**src/rtl/gray2rgb_pkg.sv**
```systemverilog
// gray2rgb_pkg: shared mode encodings for the gray-to-RGB colormap stage.
package gray2rgb_pkg;
    localparam logic [1:0] MODE_GRAY = 2'd0;
    localparam logic [1:0] MODE_JET  = 2'd1;
    localparam logic [1:0] MODE_THR  = 2'd2;
    localparam logic [1:0] MODE_INV  = 2'd3;
endpackage

```
**src/rtl/jet_lut.sv**
```systemverilog
// jet_lut: combinational jet false-color map, four linear ramps selected by the top two bits.
module jet_lut #(
    parameter int DATA_W = 10
) (
    input  logic [DATA_W-1:0] i_x,
    output logic [DATA_W-1:0] o_r,
    output logic [DATA_W-1:0] o_g,
    output logic [DATA_W-1:0] o_b
);
    logic [1:0]        w_seg;
    logic [DATA_W-1:0] w_t;
    logic [DATA_W-1:0] w_m;

    assign w_seg = i_x[DATA_W-1 -: 2];
    // Stretch the in-segment offset to full scale by replicating its top bits.
    assign w_t   = {i_x[DATA_W-3:0], i_x[DATA_W-3 -: 2]};
    assign w_m   = '1;

    always_comb begin
        o_r = w_seg == 2'd2 ? w_t : w_seg == 2'd3 ? w_m : '0;
        o_g = w_seg == 2'd0 ? w_t : w_seg == 2'd3 ? w_m - w_t : w_m;
        o_b = w_seg == 2'd0 ? w_m : w_seg == 2'd1 ? w_m - w_t : '0;
    end
endmodule

```
**src/rtl/gray2rgb_colormap.sv**
```systemverilog
// gray2rgb_colormap: 2-stage gray-to-RGB expansion with per-frame config latch and
// per-frame count of dark (below-threshold) pixels.
module gray2rgb_colormap
    import gray2rgb_pkg::*;
#(
    parameter int DATA_W = 10,
    parameter int CNT_W  = 20
) (
    input  logic              iCLK,
    input  logic              iRST,
    input  logic              iDVAL,
    input  logic              iFVAL,
    input  logic [DATA_W-1:0] iDATA,
    input  logic [1:0]        iMODE,
    input  logic [DATA_W-1:0] iTHRESH,
    output logic              oDVAL,
    output logic [DATA_W-1:0] oRed,
    output logic [DATA_W-1:0] oGreen,
    output logic [DATA_W-1:0] oBlue,
    output logic [CNT_W-1:0]  oHIT_CNT,
    output logic              oCNT_VALID
);
    logic [1:0]        r_cfg_mode;
    logic [DATA_W-1:0] r_cfg_thr;
    logic              r_fval_d;
    logic              r_active;
    logic [CNT_W-1:0]  r_cnt;
    logic              r_dval1;
    logic [DATA_W-1:0] r_x1;
    logic [1:0]        r_mode1;
    logic              r_hit1;

    logic              w_rise;
    logic              w_fall;
    logic [1:0]        w_mode;
    logic [DATA_W-1:0] w_thr;
    logic              w_hit;
    logic [DATA_W-1:0] w_jr, w_jg, w_jb;
    logic [DATA_W-1:0] w_r, w_g, w_b;

    // On the rising edge the incoming config applies to that same pixel.
    assign w_rise = iFVAL & ~r_fval_d;
    assign w_fall = ~iFVAL & r_fval_d & r_active;
    assign w_mode = w_rise ? iMODE : r_cfg_mode;
    assign w_thr  = w_rise ? iTHRESH : r_cfg_thr;
    assign w_hit  = iDATA < w_thr;

    always_ff @(posedge iCLK) begin
        if (iRST) begin
            r_cfg_mode <= MODE_GRAY;
            r_cfg_thr  <= '0;
            r_fval_d   <= 1'b1;
            r_active   <= 1'b0;
            r_cnt      <= '0;
            oHIT_CNT   <= '0;
            oCNT_VALID <= 1'b0;
        end else begin
            r_fval_d   <= iFVAL;
            oCNT_VALID <= w_fall;
            if (w_rise) begin
                r_cfg_mode <= iMODE;
                r_cfg_thr  <= iTHRESH;
                r_active   <= 1'b1;
                r_cnt      <= CNT_W'(iDVAL & w_hit);
            end else if (iFVAL & iDVAL & w_hit & ~&r_cnt) begin
                r_cnt <= r_cnt + CNT_W'(1);
            end
            if (w_fall) begin
                r_active <= 1'b0;
                oHIT_CNT <= r_cnt;
            end
        end
    end

    always_ff @(posedge iCLK) begin
        if (iRST) begin
            r_dval1 <= 1'b0;
            r_x1    <= '0;
            r_mode1 <= MODE_GRAY;
            r_hit1  <= 1'b0;
            oDVAL   <= 1'b0;
            oRed    <= '0;
            oGreen  <= '0;
            oBlue   <= '0;
        end else begin
            r_dval1 <= iDVAL;
            r_x1    <= iDATA;
            r_mode1 <= w_mode;
            r_hit1  <= w_hit;
            oDVAL   <= r_dval1;
            oRed    <= w_r;
            oGreen  <= w_g;
            oBlue   <= w_b;
        end
    end

    jet_lut #(.DATA_W(DATA_W)) u_jet (
        .i_x(r_x1),
        .o_r(w_jr),
        .o_g(w_jg),
        .o_b(w_jb)
    );

    always_comb begin
        w_r = r_x1;
        w_g = r_x1;
        w_b = r_x1;
        if (r_mode1 == MODE_JET) begin
            w_r = w_jr;
            w_g = w_jg;
            w_b = w_jb;
        end else if (r_mode1 == MODE_INV) begin
            w_r = ~r_x1;
            w_g = ~r_x1;
            w_b = ~r_x1;
        end else if (r_mode1 == MODE_THR && r_hit1) begin
            w_r = '1;
            w_g = '0;
            w_b = '0;
        end
    end
endmodule
```
**config.mk**
```make
export PLATFORM = ihp-sg13g2
export DESIGN_NAME = gray2rgb_colormap
export DESIGN_NICKNAME = d
export VERILOG_FILES = /design/src/rtl/gray2rgb_pkg.sv /design/src/rtl/jet_lut.sv /design/src/rtl/gray2rgb_colormap.sv
export SDC_FILE = /design/constraint.sdc
export NUM_CORES = 1
export LEC_CHECK = 0
export CAP_MARGIN = 20
export CORE_UTILIZATION = 52
export DETAILED_ROUTE_END_ITERATION = 8
export DONT_BUFFER_PORTS = 1
export PLACE_DENSITY_LB_ADDON = 0.12
export SLEW_MARGIN = 10
export SYNTH_ARGS = -nofsm -noshare
export SYNTH_HDL_FRONTEND = slang
export SYNTH_SLANG_ARGS = --single-unit
```
**constraint.sdc**
```tcl
create_clock -name iCLK -period 1.6 [get_ports iCLK]
set_input_delay 0.16 -clock iCLK [delete_from_list [all_inputs] [get_ports iCLK]]
set_output_delay 0.16 -clock iCLK [all_outputs]
set_load 0.01 [all_outputs]
```
==> metrics.csv, run 1 <==
stage,metric,value,unit
run_status,outcome,finished with violations,
run_status,failed_checks,"max-fanout violations, negative setup slack",
layout,area_growth,23.7,%
setup_path,startpoint_type,flip-flop,
route,dr.pass1.iters,4,
sta,fin_crit_sh,102,%
synth,synth-simple-area-share,20.3,%
synth,synth_mux_area_share,3.48,%
grt,grt_first_pass_wirelength,26100,um
floorplan,rows,34,
sta,drv_fanout,1,
route,wire_per_inst,22.4,um
placement,placed_cells,630,
floorplan,io_pins,78,
min_path,holdCritPathClass,in2reg,
clocking,clock_latency,340,ps
route,antenna_left,0,
layout,instances_no_fill,725,
route,drt_first_iter_violations,210,
grt,grt_max_degree,46,
setup_path,crit_chain,"nand2b_2, buf_8, mux2_1, o21ai_1, or3_1, or3_1, and2_2, buf_1, nand3b_1, mux2_1",
placement,io_buffer_count,0,
synth,synth_top_cell_area_share,54.1,%
sta,hold_violations,0,
synth,synth_compound_area_share,14.9,%
synth,yosys_warnings,1,
layout,final_net_count,739,
synth,syn_inst,527,
layout,fillerInstances,842,
pwr,pwr-share-comb,5.8,%
sta,fin_crit,1630,ps
layout,layout_commonest_cell,tiehi,
clocking,cts.sink_count,98,
placement,dp_hpwl,11600,um
setup_path,cpPeakStageDelay,190,ps
sta,fin_skew,9.26,ps
clocking,htreeDepth,4,
pwr,p_int,0.00432,W
synth,synth_area_leaders,"dfrbpq_1 (54%), a21oi_1 (6.8%), mux2_1 (3.5%)",
layout,layout_common_cells,"tiehi (98), dfrbpq_1 (97), a21oi_1 (62)",
clocking,root_buffer,buf_4,
sta,max_freq,613,MHz
setup_path,worstPathMaxFanout,7,
synth,synth_comb_area_leader,simple AND/OR/NAND/NOR gates,
floorplan,die_h,166,um
sta,setup_violations,9,
layout,final_cell_area,0.0110,sq mm
layout,insertedDiodeCount,0,
sta,worstMarginPinSlew,368,ps
clocking,tritoncts,built,
synth,synth-seq-area-share,54.1,%
synth,yosys.area.top_type,dfrbpq_1,
pwr,swShare,15.8,%
synth,ys_seq_elements,98,
pwr,p_switching,0.000810,W
layout,seqCellArea,0.00480,sq mm
route,vias_per_cell,5.59,
run,maxCapViolations,0,
sta,maxSlewViolCount,0,
floorplan,n_tap_cell,0,
pwr,pwr-share-seq,66.7,%
pwr,p_clk_share,27.5,%
floorplan,die_area,0.0274,sq mm
grt,grt_pass1_vias,4101,
clocking,cts_buffers,17,
route,vias,4054,
synth,syn_area,0.00888,sq mm
placement,place_ws,-34.7,ps
setup_path,critPathSlowestCell,dfrbpq_2,
floorplan,die_x,166,um
pwr,power-per-cell-area,467,mW/mm^2
layout,drive_above_1_share,5.24,%
setup_path,cp_data_arrival_time,1860,ps
pwr,p_leak,418,nW
sta,fin_ws,-31.0,ps
grt,grt-ovfl-total,0,
layout,final_util,65.7,%
setup_path,critPathCaptureType,flip-flop,
synth,synth_top_flop_cell,dfrbpq_1,
placement,gp_congestion,0.513,
synth,synth_xor_xnor_area_share,0.164,%
route,drt_wl_total,16200,um
synth,yosysUniqueCellTypes,32,
layout,multiInputGateArea,0.00349,sq mm
sta,slew_headroom,85.3,%
sta,rsz0062_at_grt,yes,
grt,grt_antenna_before_repair,0,
setup_path,worst-endpoint-required,1830,ps
floorplan,core_area,0.0167,sq mm
setup_path,crit_type,reg2reg,
clocking,path_clk_slew,40,ps
route,drc,0,
placement,placed_area,0.00952,sq mm
floorplan,start_util,53.1,%
clocking,cts.path.max_buffers,2,
synth,avgSynthCellArea,16.8,sq um
pwr,ir_worst_vdd,9.81,mV
grt,grtUsageTotal,8.14,%
sta,hold_slack,27.9,ps
-- logic make-up after synthesis --
kind of cell,count (synthesis)
xor gates and xnor gates,1
other,1
muxes,17
and+or+nand+nor,199
DFF,98
buffers and inverters,77
AOI/OAI and AO/OA,134
-- power groups by stage --
stage / Clock, W / Sequential, W / Combinational, W
after global routing: 0.00155 / 0.00342 / 0.000332
after floorplan: 0 / 0.00344 / 0.000190
after CTS: 0.00145 / 0.00342 / 0.000282
final: 0.00141 / 0.00342 / 0.000297
after detailed placement: 0 / 0.00346 / 0.000208
after global placement: 0 / 0.00346 / 0.000203
-- registers in the layout, summed over array words and instances, names as in the netlist --
register / flops
r_mode1: 2
r_cfg_thr: 10
r_cnt: 20
oCNT_VALID: 1
r_dval1: 1
r_hit1: 1
oBlue: 10
oDVAL: 1
r_x1: 10
r_active: 1
oGreen: 10
oHIT_CNT: 20
r_fval_d: 1
oRed: 10
-- critical path, delay by kind of cell, from the launching register on --
family	cells	cell delay, ps
multiplexers	2	310
buffers and inverters	2	200
AND/OR/NAND/NOR	5	770
AO/OA/AOI/OAI	1	70
flip-flops	1	190
-- path summary, 6_finish.rpt --
kind | startpoint | endpoint | slack [ps] | depth (start not counted)
worst max-delay path | r_fval_d | r_cnt[16] | -30 | 10
worst min-delay path | iFVAL | r_active | 30 | 4
worst max register to register | r_fval_d | r_cnt[16] | -30 | 10
worst min register to register | r_active | r_active | 330 | 2
-- synth_stat cells (all sizes together), types with 10 or more instances --
master / n
a21o: 11
a21oi: 68
a22oi: 23
and2: 11
buf: 41
dfrbpq: 98
inv: 36
mux2: 17
nand2: 39
nand2b: 27
nand3: 10
nor2: 35
nor2b: 22
nor3: 11
o21ai: 28
or2: 10
or3: 13
-- final cells by class --
type	instances	share of cell area, %
inverter	36	1.78
clock buffer	17	3.57
timing repair buffer	111	11.9
tie	98	6.48
multi-input combinational	351	31.8
clock inverter	14	0.694
sequential	98	43.7
-- through the flow --
step / total power (W) / setup TNS (ps)
after CTS: 0.00515 / -8.84
after global routing: 0.00530 / -1700
final: 0.00513 / -128
after detailed placement: 0.00366 / -262
after floorplan: 0.00363 / 0
after global placement: 0.00366 / 0
-- what timing repair did --
action,CTS,global route
endpoints found under the hold margin,58,2
pin swaps,1,16
gates resized for setup,3,12
hold buffers,50,1
setup buffers,6,5
endpoints found under the setup margin,16,28
-- metal layers --
layer | share of wire (%) | vias to the layer above | wire length, um | global-route usage [%]
Metal5 | 0 | - | 0 | 0
Metal4 | 2.8 | 0 | 454 | 0
Metal3 | 45 | 109 | 7240 | 13.0
Metal2 | 53 | 1789 | 8510 | 20.4
Metal1 | - | 2156 | - | -
Power figures use the tool's default switching activity.
==> run 2, diff against run 1 <==
--- a/config.mk
+++ b/config.mk
@@ -13,4 +13,5 @@
 export SLEW_MARGIN = 10
 export SYNTH_ARGS = -nofsm -noshare
 export SYNTH_HDL_FRONTEND = slang
+export SYNTH_HIERARCHICAL = 1
 export SYNTH_SLANG_ARGS = --single-unit
==> constraint.sdc (replaced) <==
create_clock -name iCLK -period 2 [get_ports iCLK]
set_input_delay 0.2 -clock iCLK [delete_from_list [all_inputs] [get_ports iCLK]]
set_output_delay 0.2 -clock iCLK [all_outputs]
set_load 0.01 [all_outputs]
==> run 2 against run 1 <==
Against the previous run: the flow finishes with violations (negative hold slack, max-fanout violations); die area up 3.4%; via count down 2.2%; hold slack got worse by 30 ps; routed wire length fell by 2.8%; clock-buffer cell count stayed put; sequential share of layout area grew 1.4 points; synthesized cell count is 5.5% higher; area after synthesis is 4.3% higher; design area fell by 3.1%; highest routed layer unchanged; core utilization decreased by 3.4 points; combinational power fell by 26%; clock power is 20% lower.
==> metrics.csv, run 2 <==
stage,metric,value,unit
setup_path,critPathCaptureType,flip-flop,
placement,dp_hpwl,11600,um
route,vias,3965,
synth,syn_inst,556,
route,antenna_left,0,
setup_path,cpMostUsedCell,mux2_1,
placement,place_ws,117,ps
route,drt_first_iter_violations,252,
run,maxCapViolations,0,
sta,slew_headroom,86.2,%
synth,synth_top_flop_cell,dfrbpq_1,
sta,maxSlewViolCount,0,
sta,fin_setup_tns,0,ps
run_status,outcome,finished with violations,
route,vias_per_cell,5.60,
sta,fin_skew,5.45,ps
synth,yosys_warnings,4,
synth,syn_area,0.00926,sq mm
setup_path,worst-endpoint-required,2220,ps
synth,ys_seq_elements,98,
synth,yosys.area.top_type,dfrbpq_1,
route,dr.pass1.iters,5,
setup_path,crit_family,simple AND/OR/NAND/NOR gates,
floorplan,rows,34,
setup_path,crit_chain,"nor2b_2, buf_8, mux2_1, and2_1, a221oi_1, a21oi_1, nor2_2, buf_1, nand3b_1, mux2_1",
synth,synth_common_cells,"dfrbpq_1 (98), inv_1 (78), o21ai_1 (60)",
sta,drv_fanout,1,
sta,fin_crit_sh,93.1,%
synth,yosysUniqueCellTypes,34,
floorplan,die_area,0.0284,sq mm
sta,max_freq,537,MHz
clocking,cts_buffers,17,
layout,insertedDiodeCount,0,
setup_path,critPathSlowestCell,dfrbpq_1,
placement,gp_congestion,0.496,
clocking,post_cts.repair.setup_buffers,0,
setup_path,cpPeakStageDelay,210,ps
route,drc,0,
clocking,tritoncts,built,
clocking,cts.sink_count,98,
floorplan,io_pins,78,
grt,grtUsageTotal,7.73,%
grt,grt_max_degree,31,
pwr,p_leak,452,nW
sta,fin_crit,1860,ps
layout,reg.largest.list,"oHIT_CNT: 20 flops, r_cnt: 20 flops",
synth,avgSynthCellArea,16.6,sq um
pwr,power,0.00409,W
clocking,cts_resized,0,
sta,rsz0062_at_grt,no,
setup_path,worstPathMaxFanout,8,
sta,fin_ws,138,ps
run_status,failed_checks,"negative hold slack, max-fanout violations",
min_path,holdCritPathClass,in2reg,
sta,hold_violations,2,
floorplan,core_area,0.0171,sq mm
grt,grt-ovfl-total,0,
floorplan,die_x,168,um
layout,area_growth,14.9,%
synth,yosysMostFrequentCell,dfrbpq_1,
grt,grt_first_pass_wirelength,25400,um
grt,grt_antenna_before_repair,0,
setup_path,startpoint_type,flip-flop,
pwr,ir_worst_vdd,5.23,mV
pwr,power-per-cell-area,384,mW/mm^2
setup_path,path_buf_inv,2,
floorplan,n_tap_cell,0,
clocking,cts.path.max_buffers,2,
floorplan,start_util,54.2,%
synth,synth_area_leaders,"dfrbpq_1 (52%), o21ai_1 (5.9%), inv_1 (4.6%)",
floorplan,die_h,168,um
layout,fillerInstances,895,
route,wire_per_inst,22.3,um
layout,layout_common_cells,"dfrbpq_1 (98), tiehi (98), inv_1 (92)",
layout,drive_above_1_share,6.21,%
synth,synth-seq-area-share,51.9,%
clocking,path_clk_slew,40,ps
synth,synth_top_cell_area_share,51.9,%
route,drt_wl_total,15800,um
layout,final_net_count,722,
setup_path,cp_data_arrival_time,2080,ps
clocking,htreeDepth,4,
sta,worstMarginPinSlew,345,ps
sta,hold_slack,-2.17,ps
placement,io_buffer_count,0,
grt,grt_pass1_vias,4035,
sta,setup_violations,0,
clocking,root_buffer,buf_4,
setup_path,crit_type,reg2reg,
clocking,clock_latency,340,ps
[run 2: cell types whose count changed in the layout (fill, tap and decap cells not counted), moves of 7 or more]
cell | previous run | this run
a21oi_1 | 62 | 24
a221oi_1 | 4 | 16
a22oi_1 | 23 | 30
and2_1 | 9 | 24
buf_1 | 53 | 44
dlygate4sd3_1 | 51 | 23
inv_1 | 50 | 92
nand2_1 | 39 | 13
nand2b_1 | 25 | 5
nor2_1 | 34 | 45
o21ai_1 | 28 | 60
or2_1 | 10 | 3
[run 2: cells by family after synthesis]
| kind of cell | count (synthesis) | synth area share [%] |
|---|---|---|
| AOI/OAI and AO/OA | 152 | 17.5 |
| buffers and inverters | 123 | 10.2 |
| DFF | 98 | 51.9 |
| muxes | 19 | 3.74 |
| other | 1 | 0.0784 |
| and+or+nand+nor | 163 | 16.6 |
[run 2: power breakdown]
part | switching (W) | internal, W
combinational | 0.000128 | 0.0000932
clock | 0.000502 | 0.000625
sequential | 0.0000332 | 0.00271
total | 0.000663 | 0.00342
[run 2: metal layers]
layer | share of wire (%) | track usage (%) | routed length (um) | vias up
Metal1 | - | - | - | 2147
Metal2 | 51 | 18.7 | 7990 | 1720
Metal3 | 46 | 12.7 | 7260 | 98
Metal4 | 3.2 | 0.177 | 509 | 0
Metal5 | 0 | 0 | 0 | -
[run 2: tightest hold or removal path, stage by stage]
cell and delay, ps:
a221oi_1 40, o21ai_1 40, inv_1 20
[run 2: per-stage QoR]
| stage | instances | hold slack [ps] | instance area [sq um] | utilization (%) |
|---|---|---|---|---|
| 3_3_place_gp | 650 | 255 | 9760 | 57.1 |
| 6_report | 708 | -2.17 | 10600 | 62.2 |
| 2_1_floorplan | 653 | 246 | 9960 | - |
| 4_1_cts | 702 | 0.774 | 10600 | 61.9 |
| 3_5_place_dp | 650 | 262 | 9760 | 57.1 |
| 5_1_grt | 708 | 7.02 | 10600 | 62.2 |
[run 2: final timing paths]
check / start / endpoint / slack, ps / cells past startpoint
worst max-delay path: r_fval_d / r_cnt[10] / 140 / 10
worst min-delay path: iRST / oBlue[3] / -2 / 3
worst max register to register: r_fval_d / r_cnt[10] / 140 / 10
worst min register to register: r_dval1 / oDVAL / 270 / 1
[run 2: final cells by class]
type	instances	area [sq um]	share of cell area [%]
inverter	78	425	3.99
sequential	98	4800	45.1
clock buffer	17	392	3.69
tie	98	711	6.69
multi-input combinational	334	3500	32.9
timing repair buffer	69	728	6.84
clock inverter	14	76.2	0.717
[run 2: repair_timing]
item,CTS,global route
hold buffers,21,2
hold endpoints to repair,37,2
setup endpoints to repair,0,0
